`src/rtl/imem_arb_pkg.sv`:
```
// Shared types for the instruction-memory port arbiter.
package imem_arb_pkg;

    localparam int unsigned STARVE_W = 4;

    typedef enum logic {
        BOOT = 1'b0,
        RUN  = 1'b1
    } state_t;

    typedef enum logic {
        OWN_FETCH = 1'b0,
        OWN_LD    = 1'b1
    } owner_t;

    // Record of the access granted last cycle, used to route the read response.
    typedef struct packed {
        logic   valid;
        owner_t owner;
        logic   err;
    } resp_t;

endpackage

```
`src/rtl/imem_starve_ctr.sv`:
```
// Saturating count of consecutive denied loader cycles.
module imem_starve_ctr
    import imem_arb_pkg::*;
#(
    parameter int unsigned MAX = 4
) (
    input  logic clk,
    input  logic rst,
    input  logic inc,
    input  logic clr,
    output logic at_max
);

    logic [STARVE_W-1:0] cnt;

    assign at_max = (cnt == STARVE_W'(MAX));

    // Clear has priority; increment holds at MAX.
    always_ff @(posedge clk) begin
        if (rst) begin
            cnt <= '0;
        end else if (clr) begin
            cnt <= '0;
        end else if (inc && !at_max) begin
            cnt <= cnt + STARVE_W'(1);
        end
    end

endmodule

```
`src/rtl/imem_port_arbiter.sv`:
```
// Arbitrates the single-port instruction memory between fetch and the loader.
// Optional boot phase (loader only, fetch held off) enabled by IMEM_ARB_BOOT_EN.
module imem_port_arbiter
    import imem_arb_pkg::*;
#(
    parameter int unsigned ADDR_W     = 32,
    parameter int unsigned DATA_W     = 32,
    parameter int unsigned MEM_DEPTH  = 1024,
    parameter int unsigned STARVE_MAX = 4
) (
    input  logic                         clk,
    input  logic                         rst,
    input  logic                         fetch_req,
    input  logic [ADDR_W-1:0]            fetch_addr,
    output logic                         fetch_gnt,
    output logic                         fetch_rvalid,
    output logic [DATA_W-1:0]            fetch_rdata,
    output logic                         fetch_err,
    input  logic                         ld_req,
    input  logic                         ld_we,
    input  logic [ADDR_W-1:0]            ld_addr,
    input  logic [DATA_W-1:0]            ld_wdata,
    input  logic                         ld_done,
    output logic                         ld_gnt,
    output logic                         ld_rvalid,
    output logic [DATA_W-1:0]            ld_rdata,
    output logic                         mem_en,
    output logic                         mem_we,
    output logic [$clog2(MEM_DEPTH)-1:0] mem_addr,
    output logic [DATA_W-1:0]            mem_wdata,
    input  logic [DATA_W-1:0]            mem_rdata,
    output logic                         boot_active
);

    localparam int unsigned WA_W = ADDR_W - 2;
    localparam int unsigned MA_W = $clog2(MEM_DEPTH);

`ifdef IMEM_ARB_BOOT_EN
    localparam state_t RST_STATE = BOOT;
`else
    localparam state_t RST_STATE = RUN;
`endif

    state_t          state;
    state_t          state_nxt;
    resp_t           resp;
    logic            resp_live;
    logic            starve_max;
    logic            starve_inc;
    logic            starve_clr;
    logic [WA_W-1:0] f_word;
    logic [WA_W-1:0] l_word;
    logic            f_bad;
    logic            l_bad;

    // Word addresses and range/alignment screening for both requesters.
    assign f_word = fetch_addr[ADDR_W-1:2];
    assign l_word = ld_addr[ADDR_W-1:2];
    assign f_bad  = (fetch_addr[1:0] != 2'b00) || (f_word >= WA_W'(MEM_DEPTH));
    assign l_bad  = (ld_addr[1:0] != 2'b00) || (l_word >= WA_W'(MEM_DEPTH));

    // Phase register.
    always_ff @(posedge clk) begin
        if (rst) begin
            state <= RST_STATE;
        end else begin
            state <= state_nxt;
        end
    end

    // Phase sequencing, same-cycle grant and memory port drive.
    always_comb begin
        state_nxt = state;
        fetch_gnt = 1'b0;
        ld_gnt    = 1'b0;
        mem_en    = 1'b0;
        mem_we    = 1'b0;
        mem_addr  = '0;
        mem_wdata = '0;

        case (state)
            BOOT: begin
                ld_gnt = ld_req;
                if (ld_done) begin
                    state_nxt = RUN;
                end
            end
            RUN: begin
                ld_gnt    = ld_req && (!fetch_req || starve_max);
                fetch_gnt = fetch_req && !ld_gnt;
            end
            default: begin
                state_nxt = RST_STATE;
            end
        endcase

        if (rst) begin
            fetch_gnt = 1'b0;
            ld_gnt    = 1'b0;
        end

        // Bad addresses are granted but never reach the array.
        if (ld_gnt) begin
            mem_en    = !l_bad;
            mem_we    = ld_we && !l_bad;
            mem_addr  = l_word[MA_W-1:0];
            mem_wdata = ld_wdata;
        end else if (fetch_gnt) begin
            mem_en   = !f_bad;
            mem_addr = f_word[MA_W-1:0];
        end
    end

    // Starvation tracking only counts contested RUN cycles.
    assign starve_inc = (state == RUN) && ld_req && !ld_gnt;
    assign starve_clr = (state != RUN) || !ld_req || ld_gnt;

    imem_starve_ctr #(
        .MAX (STARVE_MAX)
    ) u_starve (
        .clk    (clk),
        .rst    (rst),
        .inc    (starve_inc),
        .clr    (starve_clr),
        .at_max (starve_max)
    );

    // Capture owner of each granted read for next-cycle response routing.
    always_ff @(posedge clk) begin
        if (rst) begin
            resp <= '0;
        end else begin
            resp.valid <= fetch_gnt || (ld_gnt && !ld_we);
            resp.owner <= ld_gnt ? OWN_LD : OWN_FETCH;
            resp.err   <= ld_gnt ? l_bad : f_bad;
        end
    end

    // Response steering; a response pending across reset is suppressed.
    assign resp_live    = resp.valid && !rst;
    assign fetch_rvalid = resp_live && (resp.owner == OWN_FETCH);
    assign fetch_err    = fetch_rvalid && resp.err;
    assign fetch_rdata  = (fetch_rvalid && !resp.err) ? mem_rdata : '0;
    assign ld_rvalid    = resp_live && (resp.owner == OWN_LD);
    assign ld_rdata     = (ld_rvalid && !resp.err) ? mem_rdata : '0;

`ifdef IMEM_ARB_BOOT_EN
    assign boot_active = rst || (state == BOOT);
`else
    assign boot_active = 1'b0;
`endif

endmodule

```
`config.mk`:
```
export PLATFORM = ihp-sg13g2
export DESIGN_NAME = imem_port_arbiter
export DESIGN_NICKNAME = d
export VERILOG_FILES = /design/src/rtl/imem_arb_pkg.sv /design/src/rtl/imem_starve_ctr.sv /design/src/rtl/imem_port_arbiter.sv
export SDC_FILE = /design/constraint.sdc
export NUM_CORES = 1
export LEC_CHECK = 0
export ABC_AREA = 1
export ABC_CLOCK_PERIOD_IN_PS = 1350
export BUFFER_PORTS_ARGS = -buffer_cell sg13g2_buf_2
export CORE_UTILIZATION = 32
export DETAILED_ROUTE_END_ITERATION = 12
export PLACE_DENSITY = 0.84
export RECOVER_POWER = 25
export SYNTH_ARGS = -nofsm -noshare
export SYNTH_HDL_FRONTEND = slang
export SYNTH_HIERARCHICAL = 1
export SYNTH_SLANG_ARGS = --single-unit
```
`constraint.sdc`:
```
create_clock -name clk -period 1.35 [get_ports clk]
set_input_delay 0.135 -clock clk [delete_from_list [all_inputs] [get_ports clk]]
set_output_delay 0.135 -clock clk [all_outputs]
set_load 0.005 [all_outputs]
```
`ihp-sg13g2_excerpts/config.mk`:
```
# Excerpt of ihp-sg13g2/config.mk
# A value set with ?= is a default, which the design's own settings replace.
export DONT_USE_CELLS += \
sg13g2_lgcp_1 \
sg13g2_sighold \
sg13g2_slgcp_1 \
sg13g2_dfrbp_2
export MIN_ROUTING_LAYER    ?= Metal2
export MAX_ROUTING_LAYER    ?= Metal5
```
`ihp-sg13g2_excerpts/tech.lef`:
```
# Excerpt of ihp-sg13g2/lef/sg13g2_tech.lef
LAYER Metal2
  TYPE ROUTING ;
  DIRECTION VERTICAL ;
  PITCH 0.48 ;
  WIDTH 0.20 ;
END Metal2
LAYER Metal3
  TYPE ROUTING ;
  DIRECTION HORIZONTAL ;
  PITCH 0.42 ;
  WIDTH 0.20 ;
END Metal3
LAYER Metal4
  TYPE ROUTING ;
  DIRECTION VERTICAL ;
  PITCH 0.48 ;
  WIDTH 0.20 ;
END Metal4
LAYER Metal5
  TYPE ROUTING ;
  DIRECTION HORIZONTAL ;
  PITCH 0.42 ;
  WIDTH 0.20 ;
END Metal5
# Excerpt of ihp-sg13g2/lef/sg13g2_stdcell.lef
SITE CoreSite
  CLASS CORE ;
  SIZE 0.48 BY 3.78 ;
END CoreSite
```
`ihp-sg13g2_excerpts/setRC.tcl`:
```
# Excerpt of ihp-sg13g2/setRC.tcl
# kohm/um and pF/um, for estimates until the routed wires are extracted.
set_layer_rc -layer Metal2 -resistance 2.53519E-03 -capacitance 1.69121E-04
set_layer_rc -layer Metal3 -resistance 1.54329E-03 -capacitance 1.82832E-04
set_layer_rc -layer Metal4 -resistance 6.31424E-04 -capacitance 1.66454E-04
set_layer_rc -layer Metal5 -resistance 6.84051E-04 -capacitance 8.57431E-05
set_wire_rc -signal -resistance 2.07259E-03 -capacitance 1.73072E-04
set_wire_rc -clock -resistance 2.48603E-03 -capacitance 1.44812E-04
```
`ihp-sg13g2_excerpts/cells.lib`:
```
/* An excerpt, not the whole library; the values are those that the flow read. Cells: for some kinds
   of gate, the type with the most total area after synthesis of the first run. Some cells of the
   worst setup path after synthesis of the first run are included. Delay tables are given for some
   arcs of that path, cut to the rows and columns near its slews and loads. The other tables are
   samples, cut to their first index points. Other cells, attributes and tables are omitted. */
/* ihp-sg13g2/lib/sg13g2_stdcell_typ_1p20V_25C.lib */
library (sg13g2_stdcell_typ_1p20V_25C) {
  delay_model : table_lookup;
  capacitive_load_unit (1,pf);
  leakage_power_unit : "1pW";
  time_unit : "1ns";
  voltage_unit : "1V";
  input_threshold_pct_fall : 50;
  input_threshold_pct_rise : 50;
  nom_temperature : 25;
  nom_voltage : 1.2;
  output_threshold_pct_fall : 50;
  output_threshold_pct_rise : 50;
  slew_lower_threshold_pct_fall : 20;
  slew_lower_threshold_pct_rise : 20;
  slew_upper_threshold_pct_fall : 80;
  slew_upper_threshold_pct_rise : 80;
  operating_conditions (sg13g2_stdcell_typ_1p20V_25C) {
    process : 1;
    temperature : 25;
    voltage : 1.2;
  }
  power_lut_template (POWER_7x7ds1) {
    variable_1 : input_transition_time;
    variable_2 : total_output_net_capacitance;
  }
  lu_table_template (TIMING_DELAY_7x7ds1) {
    variable_1 : input_net_transition;
    variable_2 : total_output_net_capacitance;
  }
  power_lut_template (passive_POWER_7x1ds1) {
    variable_1 : input_transition_time;
  }
  cell (sg13g2_dfrbpq_1) {
    area : 48.9888;
    cell_leakage_power : 510.516;
    pin (Q) {
      direction : "output";
      function : "IQ";
      timing () {
        related_pin : "CLK";
        timing_sense : non_unate;
        timing_type : rising_edge;
        cell_rise (TIMING_DELAY_7x7ds1) {
          index_1 ("0.0186, 0.0966");
          index_2 ("0.001, 0.0234, 0.039");
          values ( \
            "0.156312, 0.221556, 0.264872", \
            "0.193883, 0.259702, 0.303134" \
          );
        }
      }
    }
    pin (CLK) {
      direction : "input";
      capacitance : 0.00276968;
      internal_power () {
        rise_power (passive_POWER_7x1ds1) {
          index_1 ("0.0186, 0.0966");
          values ( \
            "0.0110468, 0.0106605" \
          );
        }
      }
    }
    pin (D) {
      direction : "input";
      capacitance : 0.00141962;
    }
    pin (RESET_B) {
      direction : "input";
      capacitance : 0.00508666;
    }
    ff (IQ,IQN) {
      clear : "RESET_B'";
      clocked_on : "CLK";
      next_state : "D";
    }
  }
  cell (sg13g2_inv_1) {
    area : 5.4432;
    cell_leakage_power : 63.0032;
    pin (Y) {
      direction : "output";
      function : "!(A)";
      timing () {
        related_pin : "A";
        timing_sense : negative_unate;
        timing_type : combinational;
        cell_fall (TIMING_DELAY_7x7ds1) {
          index_1 ("0.0186, 0.0966");
          index_2 ("0.001, 0.0234, 0.039");
          values ( \
            "0.0198838, 0.0721482, 0.106608", \
            "0.0396842, 0.11785, 0.155482" \
          );
        }
      }
    }
    pin (A) {
      direction : "input";
      capacitance : 0.00286745;
    }
  }
  cell (sg13g2_nand2_1) {
    area : 7.2576;
    cell_leakage_power : 81.2456;
    pin (Y) {
      direction : "output";
      function : "!(A*B)";
      timing () {
        related_pin : "A";
        timing_sense : negative_unate;
        timing_type : combinational;
        cell_rise (TIMING_DELAY_7x7ds1) {
          index_1 ("0.0186, 0.0966");
          index_2 ("0.001, 0.0234");
          values ( \
            "0.022718, 0.0868603", \
            "0.0437056, 0.129513" \
          );
        }
      }
    }
    pin (A) {
      direction : "input";
      capacitance : 0.00288593;
    }
    pin (B) {
      direction : "input";
      capacitance : 0.00297812;
    }
  }
  cell (sg13g2_nor2_1) {
    area : 7.2576;
    cell_leakage_power : 82.9235;
    pin (Y) {
      direction : "output";
      function : "!(A+B)";
      internal_power () {
        related_pin : "B";
        rise_power (POWER_7x7ds1) {
          index_1 ("0.0186, 0.0966");
          index_2 ("0.001, 0.0234, 0.039");
          values ( \
            "0.00214703, 0.00254861, 0.00255102", \
            "0.00206685, 0.00230515, 0.00233929" \
          );
        }
      }
    }
    pin (A) {
      direction : "input";
      capacitance : 0.00304068;
    }
    pin (B) {
      direction : "input";
      capacitance : 0.00291906;
    }
  }
  cell (sg13g2_nor2b_1) {
    area : 9.072;
    pin (Y) {
      direction : "output";
      function : "!(A+!B_N)";
      timing () {
        related_pin : "A";
        timing_sense : negative_unate;
        timing_type : combinational;
        cell_fall (TIMING_DELAY_7x7ds1) {
          index_1 ("0.0186, 0.0966");
          index_2 ("0.001, 0.0234");
          values ( \
            "0.0218649, 0.0737125", \
            "0.0430792, 0.119788" \
          );
        }
      }
    }
    pin (A) {
      direction : "input";
      capacitance : 0.00292348;
    }
    pin (B_N) {
      direction : "input";
      capacitance : 0.00226593;
    }
  }
}
```
* Use of the excerpt's cells after synthesis of the first run
** Instances and area
- nor2_1 :: count 97, area 704.0 µm²
- dfrbpq_1 :: count 8, area 391.9 µm²
- nor2b_1 :: count 37, area 335.7 µm²
- inv_1 :: count 50, area 272.2 µm²
- nand2_1 :: count 30, area 217.7 µm²
- other types (20) :: count 50, area 480.8 µm²
- total :: count 272, area 2402.3 µm²

* Worst setup path after synthesis of the first run, arc by arc
No wires, ideal clock.
** Start of the path
- Path kind :: register to register
- Launch clock arrival :: 0.0000 ns
** Arc by arc
- dfrbpq_1 :: arc CLK->Q, edge in and out rise->rise, slew at the input 0.0000 ns, fanout 3, load 0.0119 pF, cell delay 0.1790 ns
- inv_1 :: arc A->Y, edge in and out rise->fall, slew at the input 0.0589 ns, fanout 2, load 0.0058 pF, cell delay 0.0441 ns
- nor4_1 :: arc D->Y, edge in and out fall->rise, slew at the input 0.0317 ns, fanout 3, load 0.0091 pF, cell delay 0.1727 ns
- nor2_1 :: arc A->Y, edge in and out rise->fall, slew at the input 0.2131 ns, fanout 2, load 0.0083 pF, cell delay 0.1043 ns
- nor2_2 :: arc B->Y, edge in and out fall->rise, slew at the input 0.0717 ns, fanout 5, load 0.0174 pF, cell delay 0.1018 ns
- inv_2 :: arc A->Y, edge in and out rise->fall, slew at the input 0.0953 ns, fanout 7, load 0.0194 pF, cell delay 0.0672 ns
- nand3_1 :: arc A->Y, edge in and out fall->rise, slew at the input 0.0482 ns, fanout 2, load 0.0059 pF, cell delay 0.0502 ns
- inv_1 :: arc A->Y, edge in and out rise->fall, slew at the input 0.0456 ns, fanout 3, load 0.0113 pF, cell delay 0.0549 ns
- nand2_2 :: arc B->Y, edge in and out fall->rise, slew at the input 0.0451 ns, fanout 3, load 0.0119 pF, cell delay 0.0500 ns
- nor2b_2 :: arc A->Y, edge in and out rise->fall, slew at the input 0.0421 ns, fanout 3, load 0.0114 pF, cell delay 0.0404 ns
- nand2_2 :: arc A->Y, edge in and out fall->rise, slew at the input 0.0359 ns, fanout 1, load 0.0029 pF, cell delay 0.0276 ns
- nand2_1 :: arc A->Y, edge in and out rise->fall, slew at the input 0.0245 ns, fanout 1, load 0.0028 pF, cell delay 0.0397 ns
- nand2_1 :: arc A->Y, edge in and out fall->rise, slew at the input 0.0301 ns, fanout 1, load 0.0030 pF, cell delay 0.0318 ns
- nor2b_1 :: arc A->Y, edge in and out rise->fall, slew at the input 0.0296 ns, fanout 1, load 0.0014 pF, cell delay 0.0259 ns
** End of the path
- Data arrival time :: 0.9896 ns
- Data required time :: 1.2323 ns
- Slack :: 0.2427 ns

==> results of run 1 <==
==> layout make-up <==
class / instances / area [um^2] / area share [%]
Timing Repair Buffer: 272 / 2510 / 50.8
Multi-Input combinational cell: 197 / 1630 / 33.0
Sequential cell: 8 / 394 / 7.99
Tie cell: 9 / 65.3 / 1.33
Clock buffer: 3 / 43.5 / 0.884
Inverter: 52 / 294 / 5.96
==> worst max-delay path: stages (launching register included) <==
cell and delay (ns):
dfrbpq_2 0.20, inv_2 0.04, nor4_2 0.17, nor2_2 0.07, nor2_2 0.11, buf_8 0.10
nand2_2 0.05, or2_1 0.11, nor2b_1 0.06, buf_2 0.08
==> logic make-up (layout without fill, tap and decap cells) <==
family	after synthesis	count (layout)	share of synthesized area, %
compound gates	13	13	4.91
buf+inv	64	327	16.8
flops	8	8	16.3
other cells	3	9	0.906
simple gates	184	184	61.1
==> registers in the layout (all words and copies together), names as in the netlist <==
name,flops
u_starve/cnt,4
resp,3
state,1
==> layer usage <==
layer	GRT usage [%]	vias to the layer above
Metal4	0	0
Metal3	20.3	59
Metal2	23.2	1024
Metal5	0	-
Metal1	-	1318
==> timing repair <==
item                                    4_1_cts  5_1_grt
setup buffers                                 0        5
hold buffers                                  0        0
pin swaps                                     0        4
endpoints found under the setup margin       30       44
resized for setup                             3       26
==> cells in the mapped netlist (all sizes together) <==
master / count
dfrbpq: 8
o21ai: 12
tielo: 1
inv: 52
a21oi: 1
nand3: 2
and2: 1
or2: 1
nor2b: 38
nand4: 1
nand2: 35
tiehi: 2
and3: 1
nor3: 6
buf: 12
nor2: 98
nor4: 1
==> path summary, 6_finish.rpt <==
check,from,to,slack (ns),depth (start not counted)
hold reg to reg,u_starve/cnt[1],u_starve/cnt[1],0.34,2
setup reg to reg,u_starve/cnt[0],u_starve/cnt[3],0.12,10
setup / recovery,u_starve/cnt[2],mem_we,0.06,9
hold / removal,ld_done,state,0.13,3
==> power breakdown <==
| part | internal (W) | switching (W) | total, W |
|---|---|---|---|
| registers | 0.000322 | 0.00000275 | 0.000325 |
| logic | 0.000191 | 0.000126 | 0.000317 |
| clock network | 0.0000811 | 0.0000517 | 0.000133 |
==> per-stage QoR <==
step / total power [W] / hold slack, ns
final: 0.000775 / 0.133
after detailed placement: 0.000627 / 0.301
after global placement: 0.000618 / 0.298
after global routing: 0.000813 / 0.134
after CTS: 0.000760 / 0.133
after floorplan: 0.000430 / 0.217
==> impl_metrics.yaml, run 1 <==
run_status:
  status: "completed"
detailed_routing:
  drt-initial-drc-count: 102
  highest_layer: "Metal4"
  wl_metal3_mm: 7.05
  drtAntennaViolNets: 0
  wl_mm: 12.6
  wl_per_cell_um: 23.4
  drt_first_pass_iters: 4
  via_count: 2401
  wl_metal2_mm: 5.37
  routed_via_density: 4.44
  wl_metal4_um: 223
  drc: 0
grt:
  grt_usage_pct: 10.8
  overflow: 0
  grt_pass1_vias: 2399
  grt_pass1_wl_mm: 17.3
  antenna_found_initial: 0
  grt_max_degree: 9
timing:
  min_period_ns: 1.29
  skew_ns: 0.00355
  fmax_mhz: 776
  final.setup.tns_ns: 0
  setup-violations-final: 0
  timing.final.ws_setup_ns: 0.0610
  slew_headroom_pct: 93.0
  rsz0062_at_grt: "yes"
  min_period_over_period_pct: 95.5
  hold_viol_final: 0
  drv_slew: 0
  tightestPinTransition_ns: 0.176
  drv_fanout: 0
final_layout:
  fillers: 388
  mostFrequentLayoutCell: "buf_2"
  final_cell_mix: "buf_2 (250), nor2_1 (96), inv_1 (48)"
  final_core_util_pct: 69.0
  final_area_mm2: 0.00493
  final_layout_size_suffix_gt1_share_pct: 52.1
  nNetsFinal: 677
  antenna_cells: 0
  stdcell_count: 541
  syn_to_final_growth_pct: 105
yosys:
  synth_area_leaders: "nor2_1 (29%), dfrbpq_1 (16%), nor2b_1 (14%)"
  ys_ff_latch: 8
  ys_seq_area_share_pct: 16.3
  synth_cells: 272
  syn-cell-area_mm2: 0.00240
  synth_area_leader_cell: "nor2_1"
  yosys_warnings: 4
  yosysUniqueCellTypes: 25
  avgSynthCellArea_um2: 8.83
  synth_top_area_share_pct: 29.3
setup_path:
  crit_fanout: 3
  end_kind: "output pin"
  critPathRequiredTime_ns: 1.22
  cp.arrival_ns: 1.15
  critPathLaunchType: "register"
  critical_path_class: "reg2out"
clocking:
  htree_num_levels: 1
  cts_made_buffers: 3
  clockRootBuffer: "buf_4"
  clk_pin_slew_worst_paths_ns: 0.04
  clock_path_buffers: 2
  cts.sinks: 8
  cts_tree: "done"
  clk_latency_ns: 0.16
place:
  place_hpwl_mm: 11.5
  place_inst: 533
  pre_cts_ws_ns: 0.143
  place.gp.congestion: 0.660
  place_area_mm2: 0.00473
  portBuffers: 246
min_path:
  hp-class: "in2reg"
floorplan:
  dieArea_mm2: 0.0148
  fp.dieW_um: 122
  rows: 22
  taps: 0
  core-area_mm2: 0.00715
  die_h_um: 122
  initial_core_util_pct: 33.6
  ioPinCount: 248
power:
  ir_drop_uv: 2870
  leakagePower_nw: 178
  p_per_area_mw_per_mm2: 157
flow_run:
  maxCapViolations: 0
Power figures use the tool's default switching activity.
==> run 2: changes to the inputs <==
--- a/config.mk
+++ b/config.mk
@@ -6,12 +6,12 @@
 export NUM_CORES = 1
 export LEC_CHECK = 0
 export ABC_AREA = 1
-export ABC_CLOCK_PERIOD_IN_PS = 1350
+export ABC_CLOCK_PERIOD_IN_PS = 1400
 export BUFFER_PORTS_ARGS = -buffer_cell sg13g2_buf_2
 export CORE_UTILIZATION = 32
 export DETAILED_ROUTE_END_ITERATION = 12
 export PLACE_DENSITY = 0.84
-export RECOVER_POWER = 25
+export RECOVER_POWER = 100
 export SYNTH_ARGS = -nofsm -noshare
 export SYNTH_HDL_FRONTEND = slang
 export SYNTH_HIERARCHICAL = 1
==> constraint.sdc (replaced) <==
create_clock -name clk -period 1.4 [get_ports clk]
set_input_delay 0.14 -clock clk [delete_from_list [all_inputs] [get_ports clk]]
set_output_delay 0.14 -clock clk [all_outputs]
set_load 0.005 [all_outputs]
==> impl_metrics.yaml, run 2 (same netlist as run 1, synthesis figures left out) <==
final_layout:
  nNetsFinal: 674
  antenna_cells: 0
  mostFrequentLayoutCell: "buf_2"
  final_layout_size_suffix_gt1_share_pct: 51.5
  final_cell_mix: "buf_2 (249), nor2_1 (96), inv_1 (48)"
  largest_register: "u_starve/cnt"
  largest_reg_flops: 4
  syn_to_final_growth_pct: 103
  reg.largest.list: "u_starve/cnt x4, resp x3, state x1"
floorplan:
  fp.dieW_um: 122
  initial_core_util_pct: 33.6
  dieArea_mm2: 0.0148
  rows: 22
  taps: 0
  ioPinCount: 248
  die_h_um: 122
  core-area_mm2: 0.00715
grt:
  grt_pass1_wl_mm: 16.7
  grt_max_degree: 9
  overflow: 0
  grt_pass1_vias: 2391
  antenna_found_initial: 0
  grt_usage_pct: 10.5
power:
  seq_power_share_pct: 42.6
  swShare_pct: 23.0
  leakagePower_nw: 177
  ir_drop_uv: 2140
  power_frac_comb_pct: 40.1
  p_switching_w: 0.000169
  p_per_area_mw_per_mm2: 151
  p_int_w: 0.000567
  pwr-share-clk_pct: 17.3
detailed_routing:
  drt-initial-drc-count: 97
  drt_first_pass_iters: 4
  routed_via_density: 4.32
  wl_metal2_mm: 5.21
  wl_metal3_mm: 6.97
  wl_metal4_um: 257
  drc: 0
  via_count: 2326
  wl_mm: 12.4
  wl_per_cell_um: 23.1
  drtAntennaViolNets: 0
setup_path:
  critical_path_class: "reg2out"
  r2r_slack_ns: 0.24
  reg2reg_depth: 12
  critPathLaunchType: "register"
  r2r-start: "u_starve/cnt[0]"
  crit_fanout: 8
  cp.arrival_ns: 1.20
  critPathRequiredTime_ns: 1.26
  end_kind: "output pin"
  rr_endpoint: "u_starve/cnt[3]"
timing:
  skew_ns: 0.00108
  tightestPinTransition_ns: 0.192
  setup-violations-final: 0
  slew_headroom_pct: 92.3
  timing.final.ws_setup_ns: 0.0622
  min_period_ns: 1.34
  holdWs_ns: 0.131
  rsz0062_at_grt: "yes"
  min_period_over_period_pct: 95.6
  drv_slew: 0
  hold_viol_final: 0
  final.setup.tns_ns: 0
  drv_fanout: 0
  fmax_mhz: 747
clocking:
  clk_pin_slew_worst_paths_ns: 0.03
  cts.sinks: 8
  cts_tree: "done"
  cts_hold_buffers: 0
  htree_num_levels: 1
  clockRootBuffer: "buf_4"
  clock_path_buffers: 2
  clk_latency_ns: 0.16
  cts_made_buffers: 3
min_path:
  hp-class: "in2reg"
  hold_depth: 2
  min_from: "ld_we"
  worstHoldEndpoint: "resp[2]"
flow_run:
  maxCapViolations: 0
run_status:
  status: "completed"
place:
  portBuffers: 246
  place.gp.congestion: 0.654
  pre_cts_ws_ns: 0.0393
  place_hpwl_mm: 11.4
## run 2: changes by cell type in the layout (fill, tap and decap cells not counted)
cell / change
buf_2: -1
buf_8: -2
dfrbpq_1: -2
dfrbpq_2: +2
inv_2: -2
inv_4: +2
nor2b_1: +4
nor2b_2: -4
## run 2: per-layer routing
layer / vias to the layer above / track usage [%] / share of wire, %
Metal4: 0 / 0 / 2.1
Metal3: 54 / 20.1 / 56
Metal1: 1314 / - / -
Metal5: - / 0 / 0
Metal2: 958 / 22.0 / 42
## run 2: stage by stage
step | util, % | instance area, um^2 | cells | total power, W
after floorplan | - | 2450 | 278 | 0.000414
after global placement | 65.8 | 4700 | 528 | 0.000594
after detailed placement | 65.8 | 4700 | 528 | 0.000601
after CTS | 66.9 | 4780 | 534 | 0.000729
after global routing | 68.1 | 4870 | 538 | 0.000773
final | 68.1 | 4870 | 538 | 0.000736
## run 2: layout make-up
class | instances | area [um^2]
repair buffers | 269 | 2450
fillers | 410 | 2280
multi-input cells | 197 | 1610
flip-flops and latches | 8 | 397
inverters | 52 | 301
tie cells | 9 | 65.3
clock buffers | 3 | 43.5
## run 2: power by group through the flow
stage	Clock (W)	Sequential [W]	Combinational, W
final	0.000127	0.000314	0.000295
after floorplan	0	0.000315	0.0000990
after global placement	0	0.000315	0.000279
after detailed placement	0	0.000316	0.000285
after global routing	0.000138	0.000314	0.000320
after CTS	0.000128	0.000313	0.000288
## run 2: timing repair
| item | CTS | global route |
|---|---|---|
| setup buffers | 3 | 4 |
| hold endpoints to repair | 0 | 0 |
| pin swaps | 1 | 4 |
| gates resized for setup | 3 | 17 |
| setup endpoints to repair | 39 | 38 |
## run 2: worst max-delay path by stage
stage,start,end,slack [ns]
2_1_floorplan,u_starve/cnt[2],u_starve/cnt[3],0.29
3_3_place_gp,u_starve/cnt[2],mem_wdata[24],0.15
3_5_place_dp,u_starve/cnt[2],mem_wdata[8],0.04
4_1_cts,u_starve/cnt[2],mem_we,0.02
5_1_grt,u_starve/cnt[2],mem_we,-0.04
6_report,u_starve/cnt[2],mem_addr[3],0.06
## run 2: critical path: stages, from the launching register on
cell and delay (ns):
dfrbpq_2 0.21, inv_4 0.03, nor4_2 0.18, nor2_2 0.08, nor2_2 0.09, buf_2 0.11
buf_4 0.11, nand2_1 0.06, o21ai_1 0.05, buf_2 0.11
